==> config.mk <==
export PLATFORM = ihp-sg13g2
export DESIGN_NAME = dsp_mac_sequencer
export DESIGN_NICKNAME = d
export VERILOG_FILES = /design/src/rtl/dsp_mac_sequencer_pkg.sv /design/src/rtl/dsp_mac_sequencer.sv
export SDC_FILE = /design/constraint.sdc
export NUM_CORES = 1
export LEC_CHECK = 0
export BUFFER_PORTS_ARGS = -buffer_cell sg13g2_buf_2
export CELL_PAD_IN_SITES_DETAIL_PLACEMENT = 2
export CELL_PAD_IN_SITES_GLOBAL_PLACEMENT = 2
export CORE_MARGIN = 20
export CORE_UTILIZATION = 28
export CTS_CLUSTER_DIAMETER = 100
export CTS_CLUSTER_SIZE = 7
export DETAILED_ROUTE_END_ITERATION = 8
export PLACE_DENSITY_LB_ADDON = 0.12
export SLEW_MARGIN = 20
export SYNTH_ARGS = -nofsm -noshare
export SYNTH_HDL_FRONTEND = slang
export SYNTH_SLANG_ARGS = --single-unit
export TNS_END_PERCENT = 100
==> constraint.sdc <==
create_clock -name clk -period 2.2 [get_ports clk]
set_input_delay 0.22 -clock clk [delete_from_list [all_inputs] [get_ports clk]]
set_output_delay 0.22 -clock clk [all_outputs]
set_load 0.05 [all_outputs]
==> src/rtl/dsp_mac_sequencer_pkg.sv <==
`default_nettype none
// +--------------------------------------------------------------------+
// | dsp_mac_sequencer_pkg                                              |
// | Shared DSP slice opcodes, slice widths and sequencer state codes.  |
// | Revision: 1.0                                                      |
// +--------------------------------------------------------------------+
package dsp_mac_sequencer_pkg;

   localparam int c_A_W = 18;
   localparam int c_P_W = 48;

   localparam logic [1:0] c_OP_CLR = 2'b00;
   localparam logic [1:0] c_OP_MAC = 2'b01;
   localparam logic [1:0] c_OP_ACC = 2'b10;
   localparam logic [1:0] c_OP_NOP = 2'b11;

   typedef enum logic [2:0] {
      ST_IDLE   = 3'd0,
      ST_CLR    = 3'd1,
      ST_BIAS   = 3'd2,
      ST_MAC    = 3'd3,
      ST_RESULT = 3'd4
   } state_t;

endpackage
`default_nettype wire

==> src/rtl/dsp_mac_sequencer.sv <==
`default_nettype none
// +--------------------------------------------------------------------+
// | dsp_mac_sequencer                                                  |
// | Job controller driving one MAC slice: CLR, optional bias, MACs.    |
// | Revision: 1.0                                                      |
// +--------------------------------------------------------------------+
module dsp_mac_sequencer
   import dsp_mac_sequencer_pkg::*;
#(
   parameter int LEN_W = 16,
   parameter int A_W   = c_A_W,
   parameter int P_W   = c_P_W
) (
   input  logic             clk,
   input  logic             rst_n,
   input  logic             start,
   input  logic [LEN_W-1:0] len,
   input  logic             bias_en,
   input  logic [P_W-1:0]   bias,
   output logic             busy,
   input  logic             op_valid,
   output logic             op_ready,
   input  logic [A_W-1:0]   op_a,
   input  logic [A_W-1:0]   op_b,
   output logic [1:0]       dsp_op,
   output logic [A_W-1:0]   dsp_a,
   output logic [A_W-1:0]   dsp_b,
   output logic [P_W-1:0]   dsp_c,
   input  logic [P_W-1:0]   dsp_p,
   output logic             res_valid,
   input  logic             res_ready,
   output logic [P_W-1:0]   res_data
);

   state_t           r_state;
   logic [LEN_W-1:0] r_remaining;
   logic [P_W-1:0]   r_bias;
   logic             r_bias_en;

   always_ff @(posedge clk or negedge rst_n) begin
      if (!rst_n) begin
         r_state     <= ST_IDLE;
         r_remaining <= '0;
         r_bias      <= '0;
         r_bias_en   <= 1'b0;
      end else begin
         case (r_state)
            ST_IDLE: begin
               if (start) begin
                  r_remaining <= len;
                  r_bias      <= bias;
                  r_bias_en   <= bias_en;
                  r_state     <= ST_CLR;
               end
            end
            ST_CLR: begin
               if (r_bias_en)
                  r_state <= ST_BIAS;
               else if (r_remaining != '0)
                  r_state <= ST_MAC;
               else
                  r_state <= ST_RESULT;
            end
            ST_BIAS: begin
               r_state <= (r_remaining != '0) ? ST_MAC : ST_RESULT;
            end
            ST_MAC: begin
               // remaining is at least 1 whenever MAC is entered, so no underflow
               if (op_valid) begin
                  r_remaining <= r_remaining - 1'b1;
                  if (r_remaining == LEN_W'(1))
                     r_state <= ST_RESULT;
               end
            end
            ST_RESULT: begin
               if (res_ready)
                  r_state <= ST_IDLE;
            end
            default: r_state <= ST_IDLE;
         endcase
      end
   end

   always_comb begin
      busy      = (r_state != ST_IDLE);
      op_ready  = (r_state == ST_MAC);
      res_valid = (r_state == ST_RESULT);
      res_data  = '0;
      dsp_op    = c_OP_NOP;
      dsp_a     = '0;
      dsp_b     = '0;
      dsp_c     = '0;
      case (r_state)
         ST_CLR:  dsp_op = c_OP_CLR;
         ST_BIAS: begin
            dsp_op = c_OP_ACC;
            dsp_c  = r_bias;
         end
         ST_MAC: begin
            if (op_valid) begin
               dsp_op = c_OP_MAC;
               dsp_a  = op_a;
               dsp_b  = op_b;
            end
         end
         // slice sees NOP here, so p is stable for the whole handshake
         ST_RESULT: res_data = dsp_p;
         default: ;
      endcase
   end

endmodule
`default_nettype wire

==> ihp-sg13g2_excerpts/config.mk <==
# Some lines of ihp-sg13g2/config.mk
# A value set with ?= is a default, which the design's own settings replace.
export DONT_USE_CELLS += \
sg13g2_lgcp_1 \
sg13g2_sighold \
sg13g2_slgcp_1 \
sg13g2_dfrbp_2
export MIN_ROUTING_LAYER    ?= Metal2
export MAX_ROUTING_LAYER    ?= Metal5
==> ihp-sg13g2_excerpts/tech.lef <==
# Some lines of ihp-sg13g2/lef/sg13g2_tech.lef
LAYER Metal2
  TYPE ROUTING ;
  DIRECTION VERTICAL ;
  PITCH 0.48 ;
  WIDTH 0.20 ;
END Metal2
LAYER Metal3
  TYPE ROUTING ;
  DIRECTION HORIZONTAL ;
  PITCH 0.42 ;
  WIDTH 0.20 ;
END Metal3
LAYER Metal4
  TYPE ROUTING ;
  DIRECTION VERTICAL ;
  PITCH 0.48 ;
  WIDTH 0.20 ;
END Metal4
LAYER Metal5
  TYPE ROUTING ;
  DIRECTION HORIZONTAL ;
  PITCH 0.42 ;
  WIDTH 0.20 ;
END Metal5
# Some lines of ihp-sg13g2/lef/sg13g2_stdcell.lef
SITE CoreSite
  CLASS CORE ;
  SIZE 0.48 BY 3.78 ;
END CoreSite
==> ihp-sg13g2_excerpts/setRC.tcl <==
# Some lines of ihp-sg13g2/setRC.tcl
# Resistance in kohm and capacitance in pF, per um of wire. Final timing uses extracted values instead.
set_layer_rc -layer Metal2 -resistance 2.53519E-03 -capacitance 1.69121E-04
set_layer_rc -layer Metal3 -resistance 1.54329E-03 -capacitance 1.82832E-04
set_layer_rc -layer Metal4 -resistance 6.31424E-04 -capacitance 1.66454E-04
set_layer_rc -layer Metal5 -resistance 6.84051E-04 -capacitance 8.57431E-05
set_wire_rc -signal -resistance 2.07259E-03 -capacitance 1.73072E-04
set_wire_rc -clock -resistance 2.48603E-03 -capacitance 1.44812E-04
==> ihp-sg13g2_excerpts/cells.lib <==
/* An excerpt, not the whole library; the values are those that the flow read. Cells: for some kinds
   of gate, the type with the most instances after synthesis of the first run. It also covers part
   of the worst setup path after layout of the first run. Some of that path's arcs have their delay
   table, with only the index points near the path's slews and loads. Other cells, attributes and
   tables are omitted. */
/* ihp-sg13g2/lib/sg13g2_stdcell_typ_1p20V_25C.lib */
library (sg13g2_stdcell_typ_1p20V_25C) {
  delay_model : table_lookup;
  capacitive_load_unit (1,pf);
  leakage_power_unit : "1pW";
  time_unit : "1ns";
  voltage_unit : "1V";
  nom_temperature : 25;
  nom_voltage : 1.2;
  operating_conditions (sg13g2_stdcell_typ_1p20V_25C) {
    process : 1;
    temperature : 25;
    voltage : 1.2;
  }
  lu_table_template (TIMING_DELAY_7x7ds1) {
    variable_1 : input_net_transition;
    variable_2 : total_output_net_capacitance;
  }
  cell (sg13g2_and2_1) {
    area : 9.072;
    cell_leakage_power : 137.61;
    pin (X) {
      direction : "output";
      function : "(A*B)";
      timing () {
        related_pin : "B";
        timing_sense : positive_unate;
        timing_type : combinational;
        cell_rise (TIMING_DELAY_7x7ds1) {
          index_1 ("0.0186, 0.0966, 0.174");
          index_2 ("0.001, 0.0234");
          values ( \
            "0.0708644, 0.139707", \
            "0.101782, 0.171414", \
            "0.12286, 0.19369" \
          );
        }
      }
    }
    pin (A) {
      direction : "input";
      capacitance : 0.00254256;
    }
    pin (B) {
      direction : "input";
      capacitance : 0.00253612;
    }
  }
  cell (sg13g2_buf_1) {
    area : 7.2576;
    pin (X) {
      direction : "output";
      function : "A";
      timing () {
        related_pin : "A";
        timing_sense : positive_unate;
        timing_type : combinational;
        cell_rise (TIMING_DELAY_7x7ds1) {
          index_1 ("0.0966, 0.174, 0.3294");
          index_2 ("0.0234, 0.039");
          values ( \
            "0.149228, 0.192875", \
            "0.170779, 0.214343", \
            "0.202704, 0.246186" \
          );
        }
      }
    }
    pin (A) {
      direction : "input";
      capacitance : 0.00226339;
    }
  }
  cell (sg13g2_dfrbpq_1) {
    area : 48.9888;
    cell_leakage_power : 510.516;
    pin (Q) {
      direction : "output";
      function : "IQ";
      timing () {
        related_pin : "CLK";
        timing_sense : non_unate;
        timing_type : rising_edge;
        cell_rise (TIMING_DELAY_7x7ds1) {
          index_1 ("0.0186, 0.0966");
          index_2 ("0.0234, 0.039");
          values ( \
            "0.221556, 0.264872", \
            "0.259702, 0.303134" \
          );
        }
      }
    }
    pin (CLK) {
      direction : "input";
      capacitance : 0.00276968;
    }
    pin (D) {
      direction : "input";
      capacitance : 0.00141962;
    }
    pin (RESET_B) {
      direction : "input";
      capacitance : 0.00508666;
    }
    ff (IQ,IQN) {
      clear : "RESET_B'";
      clocked_on : "CLK";
      next_state : "D";
    }
  }
  cell (sg13g2_mux2_1) {
    area : 18.144;
    cell_leakage_power : 246.339;
    pin (X) {
      direction : "output";
      function : "(!S*A0)+(S*A1)";
    }
    pin (A0) {
      direction : "input";
      capacitance : 0.00278055;
    }
    pin (A1) {
      direction : "input";
      capacitance : 0.00288461;
    }
    pin (S) {
      direction : "input";
      capacitance : 0.00505031;
    }
  }
  cell (sg13g2_nand2_1) {
    area : 7.2576;
    pin (Y) {
      direction : "output";
      function : "!(A*B)";
      timing () {
        related_pin : "B";
        timing_sense : negative_unate;
        timing_type : combinational;
        cell_fall (TIMING_DELAY_7x7ds1) {
          index_1 ("0.0186, 0.0966, 0.174, 0.3294");
          index_2 ("0.0234, 0.039");
          values ( \
            "0.128175, 0.191859", \
            "0.16506, 0.229528", \
            "0.196359, 0.264002", \
            "0.247586, 0.323694" \
          );
        }
      }
    }
    pin (A) {
      direction : "input";
      capacitance : 0.00288593;
    }
    pin (B) {
      direction : "input";
      capacitance : 0.00297812;
    }
  }
}
* The excerpt's cells in the synthesized netlist of the first run
** Cells by type
- and2_1 :: number 143, area of all instances 1297.3 um2
- dfrbpq_1 :: number 68, area of all instances 3331.2 um2
- mux2_1 :: number 49, area of all instances 889.1 um2
- nand2_1 :: number 11, area of all instances 79.8 um2
- buf_1 :: number 9, area of all instances 65.3 um2
- types not in the excerpt (25) :: number 142, area of all instances 1505.7 um2
- total :: number 422, area of all instances 7168.4 um2

* Worst setup path after layout of the first run, arc by arc
Loads are pin plus wire capacitance. Wire resistance can move a delay away from a plain table lookup.
** Launch
- Path kind :: register -> output
- Launch clock arrival :: 0.2882 ns
** Arc by arc
- dfrbpq_1 :: timing arc CLK->Q, transitions rise->rise, wire delay to the input 0.0000 ns, slew at the input 0.0273 ns, load capacitance 0.0327 pF, cell delay 0.2514 ns
- nor2b_1 :: timing arc B_N->Y, transitions rise->rise, wire delay to the input 0.0005 ns, slew at the input 0.1381 ns, load capacitance 0.0117 pF, cell delay 0.1797 ns
- nand2_1 :: timing arc B->Y, transitions rise->fall, wire delay to the input 0.0000 ns, slew at the input 0.1234 ns, load capacitance 0.0304 pF, cell delay 0.2052 ns
- inv_2 :: timing arc A->Y, transitions fall->rise, wire delay to the input 0.0003 ns, slew at the input 0.1887 ns, load capacitance 0.0248 pF, cell delay 0.1057 ns
- and2_1 :: timing arc B->X, transitions rise->rise, wire delay to the input 0.0002 ns, slew at the input 0.0880 ns, load capacitance 0.0223 pF, cell delay 0.1642 ns
- buf_1 :: timing arc A->X, transitions rise->rise, wire delay to the input 0.0004 ns, slew at the input 0.1006 ns, load capacitance 0.0270 pF, cell delay 0.1601 ns
- buf_1 :: timing arc A->X, transitions rise->rise, wire delay to the input 0.0003 ns, slew at the input 0.1161 ns, load capacitance 0.0318 pF, cell delay 0.1779 ns
- and2_1 :: timing arc B->X, transitions rise->rise, wire delay to the input 0.0006 ns, slew at the input 0.1356 ns, load capacitance 0.0045 pF, cell delay 0.1233 ns
- buf_2 :: timing arc A->X, transitions rise->rise, wire delay to the input 0.0000 ns, slew at the input 0.0338 ns, load capacitance 0.0578 pF, cell delay 0.1480 ns
** At the end point
- Arrival time :: 1.8080 ns
- Data required time :: 1.9800 ns
- Path slack :: 0.1720 ns

==> impl_metrics.env, run 1 <==
export IMPL_clk_pin_slew_ns=0.03
export IMPL_worst_slew_pin_transition_ns=0.313
export IMPL_area_growth_pct=46.8
export IMPL_violations="fanout limit"
export IMPL_p_sw_share_pct=19.8
export IMPL_final_common_cell="buf_2"
export IMPL_final_critical_path_setup_slack_ns=0.172
export IMPL_nNetsFinal=900
export IMPL_wl_metal4_um=46
export IMPL_die_h_um=200
export IMPL_top_layer="Metal4"
export IMPL_h_tree_depth=4
export IMPL_path_max_fanout=8
export IMPL_clock_sinks=68
export IMPL_hpwl_mm=21.7
export IMPL_grt_max_degree=17
export IMPL_intPower_uw=3050
export IMPL_grt_pass1_wl_mm=36.1
export IMPL_postSynthCellCount=422
export IMPL_cts_buffers=17
export IMPL_crit_chain="nor2b_1 -> nand2_1 -> inv_2 -> and2_1 -> buf_1 -> buf_1 -> and2_1 -> buf_2"
export IMPL_grt_usage_pct=8.26
export IMPL_finalSetupTns_ns=0
export IMPL_p_comb_share_pct=10.0
export IMPL_p_clk_share_pct=41.7
export IMPL_drv_fanout=1
export IMPL_first_iter_violations=186
export IMPL_drv_cap=0
export IMPL_die_x_um=200
export IMPL_wl_per_cell_um=33.6
export IMPL_nFillCells=1710
export IMPL_slew_violations=0
export IMPL_drtAntennaViolNets=0
export IMPL_mappedNetlistNets=576
export IMPL_netSwitchingPower_uw=753
export IMPL_final_core_util_pct=42.5
export IMPL_globalRouteOverflowTotal=0
export IMPL_crit_type="reg -> out"
export IMPL_r2r_start="r_state[1]"
export IMPL_antenna_found_initial=0
export IMPL_via_per_inst=5.21
export IMPL_maxSlewHeadroom_pct=87.5
export IMPL_finalCritPeriodShare_pct=92.2
export IMPL_timing_fmax_mhz=493
export IMPL_min_path_type="in -> reg"
export IMPL_row_count=41
export IMPL_insertedDiodeCount=0
export IMPL_fin_crit_ns=2.03
export IMPL_ys_warn_count=1
export IMPL_totalWireLength_mm=25.4
export IMPL_n_tap_cell=0
export IMPL_start_util_pct=28.9
export IMPL_postCtsHoldBufs=0
export IMPL_pin_count=291
export IMPL_first_pass_iters=4
export IMPL_leakage_uw=0.940
export IMPL_status="complete, but fails checks"
export IMPL_syn_area_um2=7170
export IMPL_post_route_drc_count=0
export IMPL_ys_ff_latch=68
export IMPL_whs_ns=0.120
export IMPL_dp_slack_ns=0.491
export IMPL_mostFrequentLayoutCells="buf_2, and2_1, dfrbpq_1"
export IMPL_postCtsSetupBuffers=0
export IMPL_crit_path_start="r_state[0]"
export IMPL_cp_slowest_stage_delay_ns=0.25
export IMPL_hold_viol_final=0
export IMPL_gp_congestion=0.660
export IMPL_cp_required_ns=1.98
export IMPL_ys_types=30
export IMPL_fp_dieArea_um2=40000
export IMPL_ctsResizeCount=0
export IMPL_finClkSkew_ns=0.00486
export IMPL_drt_metal2_wl_mm=11.9
export IMPL_start_kind="register"
export IMPL_grt_setup_unrepaired="no"
export IMPL_cp_end_kind="output port"
export IMPL_hp_start="bias[44]"
export IMPL_vdd_drop_max_uv=6370
export IMPL_cp_data_arrival_time_ns=1.81
export IMPL_setup_viol=0
export IMPL_grt_pass1_vias=4511
export IMPL_clk_latency_ns=0.29
export IMPL_synth_seq_area_share_pct=46.5
export IMPL_cts_tree="built"
export IMPL_cts_root_buf="buf_8"
export IMPL_syn_area_per_cell_um2=17.0
export IMPL_p_total_uw=3800
export IMPL_drive_gt1_share_pct=41.9
export IMPL_cts_buffer_depth=2
export IMPL_dr_wl_metal3_mm=13.5
export IMPL_pwr_density_cell_nw_per_um2=361
export IMPL_power_share_sequential_pct=48.3
export IMPL_portBuffers=290
export IMPL_cpMaxStageDelayCell="dfrbpq_1"
export IMPL_num_vias=3935
export IMPL_core_area_um2=24800
==> state kept, by name, summed over array words and instances, names as in the netlist <==
name	flops
r_remaining	16
r_state	3
r_bias	48
r_bias_en	1
==> through the flow <==
stage | area [µm²] | instances
floorplan | 7170 | 422
global placement | 9710 | 727
detailed placement | 9710 | 727
CTS | 10500 | 756
global route | 10500 | 756
finish | 10500 | 756
==> power groups by stage <==
| stage | Sequential (µW) | Combinational, µW | Clock [µW] |
|---|---|---|---|
| floorplan | 1830 | 234 | 0 |
| global placement | 1850 | 374 | 0 |
| detailed placement | 1850 | 385 | 0 |
| CTS | 1840 | 387 | 1610 |
| global route | 1840 | 419 | 1670 |
| finish | 1840 | 381 | 1580 |
==> layout make-up <==
cell class | count | area, µm² | share of cell area, %
repair buffers | 341 | 3010 | 28.6
clock buffers | 17 | 749 | 7.12
flip-flops and latches | 68 | 3330 | 31.7
multi-input cells | 307 | 3310 | 31.4
clock inverters | 12 | 65.3 | 0.621
inverters | 11 | 61.7 | 0.586
==> cell families (layout without fill, tap and decap cells) <==
group	Yosys count	after routing	share of synthesized area, %
buffers and inverters	47	381	7.37
flip-flops	68	68	46.5
AO/OA/AOI/OAI	61	61	8.27
multiplexers	49	49	12.4
AND/OR/NAND/NOR	197	197	25.5
==> metal layers <==
| metal | GRT usage (%) | vias to the layer above |
|---|---|---|
| Metal2 | 17.8 | 1802 |
| Metal3 | 15.4 | 16 |
| Metal1 | - | 2117 |
| Metal4 | 0 | 0 |
| Metal5 | 0 | - |
==> synth_stat cells <==
cell type | number | share of area [%]
a21o_1 | 3 | 0.53
a21oi_1 | 15 | 1.9
a21oi_2 | 1 | 0.20
a221oi_1 | 2 | 0.40
a22oi_1 | 7 | 1.1
and2_1 | 143 | 18
buf_1 | 9 | 0.91
buf_16 | 1 | 0.63
buf_2 | 14 | 1.8
buf_4 | 6 | 1.2
buf_8 | 6 | 2.0
dfrbpq_1 | 68 | 46
inv_1 | 10 | 0.76
inv_2 | 1 | 0.10
mux2_1 | 49 | 12
nand2_1 | 11 | 1.1
nand2b_1 | 2 | 0.25
nand3_1 | 8 | 1.0
nand4_1 | 3 | 0.46
nor2_1 | 11 | 1.1
nor2b_1 | 2 | 0.25
nor3_1 | 4 | 0.51
nor3_2 | 2 | 0.46
nor4_1 | 1 | 0.15
nor4_2 | 2 | 0.61
o21ai_1 | 33 | 4.2
or2_1 | 1 | 0.13
or3_1 | 3 | 0.53
or3_2 | 1 | 0.20
or4_1 | 3 | 0.61
==> worst max-delay path, delay by kind of cell, from the launching register on <==
family | cells | cell delay [ns]
DFF | 1 | 0.25
and+or+nand+nor | 4 | 0.67
buffers and inverters | 4 | 0.60
==> path summary, 6_finish.rpt <==
path	to	slack (ns)	depth (start not counted)
hold reg to reg	r_remaining[15]	0.30	2
max in group asynchronous	r_bias[25]	1.33	4
hold / removal	r_bias[44]	0.12	2
setup reg to reg	r_bias[39]	0.64	6
setup / recovery	dsp_a[1]	0.17	8
min in group asynchronous	r_remaining[5]	0.17	1
Power figures use the tool's default switching activity.
==> run 2: changes to the inputs <==
--- a/config.mk
+++ b/config.mk
@@ -13,7 +13,7 @@
 export CTS_CLUSTER_DIAMETER = 100
 export CTS_CLUSTER_SIZE = 7
 export DETAILED_ROUTE_END_ITERATION = 8
-export PLACE_DENSITY_LB_ADDON = 0.12
+export PLACE_DENSITY_LB_ADDON = 0.1
 export SLEW_MARGIN = 20
 export SYNTH_ARGS = -nofsm -noshare
 export SYNTH_HDL_FRONTEND = slang
==> impl_metrics.env, run 2 (synthesis results as in run 1) <==
export IMPL_vdd_drop_max_uv=4560
export IMPL_cp_required_ns=1.98
export IMPL_worst_slew_pin_transition_ns=0.296
export IMPL_start_kind="register"
export IMPL_finClkSkew_ns=0.00561
export IMPL_drive_gt1_share_pct=41.7
export IMPL_multi_input_area_um2=3310
export IMPL_clk_latency_ns=0.29
export IMPL_maxSlewHeadroom_pct=88.2
export IMPL_slew_violations=0
export IMPL_die_h_um=200
export IMPL_drtAntennaViolNets=0
export IMPL_portBuffers=290
export IMPL_cp_end_kind="output port"
export IMPL_pwr_density_cell_nw_per_um2=361
export IMPL_timing_fmax_mhz=531
export IMPL_p_total_uw=3800
export IMPL_leakage_uw=0.942
export IMPL_pin_count=291
export IMPL_reg_top3="r_bias x48, r_remaining x16, r_state x3"
export IMPL_h_tree_depth=4
export IMPL_core_area_um2=24800
export IMPL_wl_per_cell_um=33.5
export IMPL_grt_pass1_vias=4597
export IMPL_drv_cap=0
export IMPL_place_inst=729
export IMPL_nFillCells=1701
export IMPL_seqCellArea_um2=3330
export IMPL_mostFrequentLayoutCells="buf_2, and2_1, dfrbpq_1"
export IMPL_insertedDiodeCount=0
export IMPL_hpwl_mm=21.7
export IMPL_drv_fanout=1
export IMPL_grt_setup_unrepaired="no"
export IMPL_first_iter_violations=148
export IMPL_cp_data_arrival_time_ns=1.66
export IMPL_fin_crit_ns=1.88
export IMPL_min_path_type="in -> reg"
export IMPL_postCtsHoldBufs=0
export IMPL_stdcell_count=758
export IMPL_fp_dieArea_um2=40000
export IMPL_die_x_um=200
export IMPL_first_pass_iters=4
export IMPL_crit_type="reg -> out"
export IMPL_clock_sinks=68
export IMPL_clk_pin_slew_ns=0.03
export IMPL_grt_pass1_wl_mm=36.6
export IMPL_start_util_pct=28.9
export IMPL_totalWireLength_mm=25.4
export IMPL_regMostFlops="r_bias"
export IMPL_nNetsFinal=902
export IMPL_path_max_fanout=8
export IMPL_cts_buffer_depth=2
export IMPL_ctsResizeCount=0
export IMPL_globalRouteOverflowTotal=0
export IMPL_cts_root_buf="buf_8"
export IMPL_finalCritPeriodShare_pct=85.5
export IMPL_post_route_drc_count=0
export IMPL_grt_max_degree=17
export IMPL_n_tap_cell=0
export IMPL_hold_viol_final=0
export IMPL_finalSetupTns_ns=0
export IMPL_setup_viol=0
export IMPL_row_count=41
export IMPL_cts_buffers=17
export IMPL_area_growth_pct=47.0
export IMPL_largest_register_ffs=48
export IMPL_gp_congestion=0.645
export IMPL_final_common_cell="buf_2"
export IMPL_postCtsSetupBuffers=0
export IMPL_antenna_found_initial=0
export IMPL_via_per_inst=5.21
export IMPL_status="complete, but fails checks"
export IMPL_cts_tree="built"
export IMPL_violations="fanout limit"
export IMPL_grt_usage_pct=8.30
export IMPL_num_vias=3952
==> run 2: cell count changes in the layout (fill, tap and decap cells not counted), sizes merged <==
cell and delta:
buf +2
==> run 2: cell type report <==
type / count / share of cell area (%)
repair buffers: 343 / 28.7
clock buffers: 17 / 7.11
inverters: 11 / 0.586
multi-input cells: 307 / 31.4
clock inverters: 12 / 0.620
flip-flops and latches: 68 / 31.6
==> run 2: final timing paths <==
path | startpoint | end | slack (ns) | depth (start not counted)
worst max-delay path | r_state[1] | dsp_c[35] | 0.32 | 8
worst min-delay path | bias[31] | r_bias[31] | 0.12 | 2
worst max register to register | r_state[0] | r_remaining[3] | 0.65 | 9
worst min register to register | r_bias[7] | r_bias[7] | 0.31 | 1
max in group asynchronous | rst_n | r_remaining[8] | 1.46 | 3
min in group asynchronous | rst_n | r_bias[31] | 0.15 | 1
==> run 2: critical path, stage by stage, from the launching register on <==
cell	delay, ns
dfrbpq_1	0.19
buf_1	0.15
nor2b_1	0.15
and2_1	0.17
buf_2	0.15
buf_1	0.18
buf_1	0.12
and2_1	0.10
buf_2	0.16
==> run 2: metal layers <==
metal	up-vias	track usage (%)	routed length, µm
Metal3	24	15.2	13200
Metal5	-	0	0
Metal1	2117	-	-
Metal4	0	0	73
Metal2	1811	18.2	12100
==> run 2: power breakdown <==
part | switching, µW | internal, µW
Combinational | 219 | 166
Clock | 476 | 1100
Sequential | 59.7 | 1780
Total | 755 | 3050
==> run 2: stage by stage <==
step                instance area [µm²]  worst slack (ns)  hold WS (ns)  utilization (%)
floorplan                          7170             0.939         0.268                -
CTS                               10500             0.257        0.0954             42.5
finish                            10500             0.318         0.118             42.5
global placement                   9720             0.709         0.293             39.2
global route                      10500             0.141        0.0919             42.5
detailed placement                 9720             0.604         0.295             39.2
==> run 3: changes to the inputs <==
--- a/config.mk
+++ b/config.mk
@@ -8,11 +8,12 @@
 export BUFFER_PORTS_ARGS = -buffer_cell sg13g2_buf_2
 export CELL_PAD_IN_SITES_DETAIL_PLACEMENT = 2
 export CELL_PAD_IN_SITES_GLOBAL_PLACEMENT = 2
-export CORE_MARGIN = 20
 export CORE_UTILIZATION = 28
 export CTS_CLUSTER_DIAMETER = 100
 export CTS_CLUSTER_SIZE = 7
 export DETAILED_ROUTE_END_ITERATION = 8
+export GPL_ROUTABILITY_DRIVEN = 0
+export GPL_TIMING_DRIVEN = 0
 export PLACE_DENSITY_LB_ADDON = 0.1
 export SLEW_MARGIN = 20
 export SYNTH_ARGS = -nofsm -noshare
==> impl_metrics.env, run 3 (synthesis results as in run 1) <==
export IMPL_clk_latency_ns=0.29
export IMPL_start_kind="register"
export IMPL_timing_fmax_mhz=483
export IMPL_postCtsSetupBuffers=0
export IMPL_num_vias=4023
export IMPL_finClkSkew_ns=0.00880
export IMPL_via_per_inst=5.16
export IMPL_maxSlewHeadroom_pct=89.1
export IMPL_timing_rr_end="r_remaining[11]"
export IMPL_start_util_pct=29.0
export IMPL_worst_slew_pin_transition_ns=0.274
export IMPL_cp_required_ns=1.98
export IMPL_crit_type="reg -> out"
export IMPL_cp_end_kind="output port"
export IMPL_drv_cap=0
export IMPL_final_common_cell="buf_2"
export IMPL_hold_viol_final=0
export IMPL_cp_endpoint="dsp_c[44]"
export IMPL_min_path_type="in -> reg"
export IMPL_area_growth_pct=52.5
export IMPL_first_pass_iters=4
export IMPL_clk_pin_slew_ns=0.03
export IMPL_cp_data_arrival_time_ns=1.85
export IMPL_globalRouteOverflowTotal=0
export IMPL_drtAntennaViolNets=0
export IMPL_wl_per_cell_um=33.5
export IMPL_reg_top3="r_bias x48, r_remaining x16, r_state x3"
export IMPL_clock_sinks=68
export IMPL_pwr_density_cell_nw_per_um2=351
export IMPL_antenna_found_initial=0
export IMPL_p_total_uw=3840
export IMPL_drive_gt1_share_pct=44.8
export IMPL_r2r_start="r_state[0]"
export IMPL_portBuffers=290
export IMPL_leakage_uw=0.923
export IMPL_grt_usage_pct=8.91
export IMPL_postCtsHoldBufs=0
export IMPL_final_critical_path_setup_slack_ns=0.128
export IMPL_first_iter_violations=156
export IMPL_grt_max_degree=17
export IMPL_grt_pass1_wl_mm=37.8
export IMPL_finalCritPeriodShare_pct=94.2
export IMPL_insertedDiodeCount=0
export IMPL_die_x_um=195
export IMPL_hpwl_mm=22.1
export IMPL_cts_buffer_depth=2
export IMPL_place_inst=750
export IMPL_h_tree_depth=4
export IMPL_setup_viol=0
export IMPL_cts_tree="built"
export IMPL_ff2ff_setup_slack_ns=0.70
export IMPL_totalWireLength_mm=26.1
export IMPL_nNetsFinal=923
export IMPL_mostFrequentLayoutCells="buf_2, and2_1, dfrbpq_1"
export IMPL_final_core_util_pct=44.3
export IMPL_vdd_drop_max_uv=6300
export IMPL_violations="fanout limit"
export IMPL_n_tap_cell=0
export IMPL_core_area_um2=24700
export IMPL_path_max_fanout=8
export IMPL_grt_pass1_vias=4699
export IMPL_status="complete, but fails checks"
export IMPL_pin_count=291
export IMPL_finalSetupTns_ns=0
export IMPL_fin_crit_ns=2.07
export IMPL_crit_path_start="r_state[1]"
export IMPL_regMostFlops="r_bias"
export IMPL_r2r_cells=11
export IMPL_post_route_drc_count=0
export IMPL_fp_dieArea_um2=38000
export IMPL_die_h_um=195
export IMPL_dp_slack_ns=0.172
export IMPL_stdcell_count=779
export IMPL_nFillCells=1661
export IMPL_slew_violations=0
export IMPL_cts_root_buf="buf_8"
export IMPL_cts_buffers=17
export IMPL_largest_register_ffs=48
export IMPL_row_count=41
export IMPL_drv_fanout=1
==> run 3: cell count changes in the layout (fill, tap and decap cells not counted), sizes merged <==
cell,delta
buf,+21
==> run 3: worst max-delay path: stages (launching register included) <==
cell      delay [ns]
dfrbpq_1        0.17
buf_4           0.08
buf_2           0.12
nor2b_1         0.16
and2_1          0.11
buf_1           0.11
buf_2           0.13
buf_2           0.13
buf_2           0.11
buf_1           0.16
and2_1          0.13
buf_2           0.15
==> run 3: through the flow <==
stage	hold WS, ns	area (µm²)
after global placement	0.291	9800
after floorplan	0.268	7170
after detailed placement	0.294	10100
final	0.119	10900
after CTS	0.0872	10900
after global routing	0.0812	10900
==> run 3: power by group <==
part / internal, µW / total, µW / switching [µW]
combinational: 193 / 419 / 226
sequential: 1780 / 1840 / 57.6
clock: 1100 / 1590 / 483
total: 3070 / 3840 / 767
==> run 3: cell type report <==
| type | instances | area (µm²) | share of cell area (%) |
|---|---|---|---|
| Clock buffer | 17 | 749 | 6.85 |
| Multi-Input combinational cell | 307 | 3310 | 30.3 |
| Clock inverter | 12 | 65.3 | 0.597 |
| Inverter | 11 | 61.7 | 0.564 |
| Timing Repair Buffer | 328 | 2950 | 26.9 |
| Sequential cell | 68 | 3330 | 30.5 |
| Buffer | 36 | 466 | 4.26 |
==> run 3: how the worst min path moves through the flow <==
| stage | startpoint | end | slack (ns) | cells after the start |
|---|---|---|---|---|
| 2_1_floorplan | r_remaining[15] | r_remaining[15] | 0.27 | 2 |
| 3_3_place_gp | r_remaining[15] | r_remaining[15] | 0.29 | 2 |
| 3_5_place_dp | r_remaining[15] | r_remaining[15] | 0.29 | 2 |
| 4_1_cts | bias[27] | r_bias[27] | 0.09 | 2 |
| 5_1_grt | bias[27] | r_bias[27] | 0.08 | 2 |
| 6_report | bias[25] | r_bias[25] | 0.12 | 2 |
==> run 3: layer usage <==
metal	share of wire, %	track usage [%]	wire length, µm	vias to the layer above
Metal2	49	20.1	12900	1847
Metal4	0.50	0	130	0
Metal5	0	0	0	-
Metal1	-	-	-	2160
Metal3	50	15.9	13100	16
==> run 3: repair_timing <==
| item | CTS | global route |
|---|---|---|
| gates resized for setup | 3 | 10 |
| endpoints found under the setup margin | 27 | 40 |
| pin swaps | 0 | 0 |
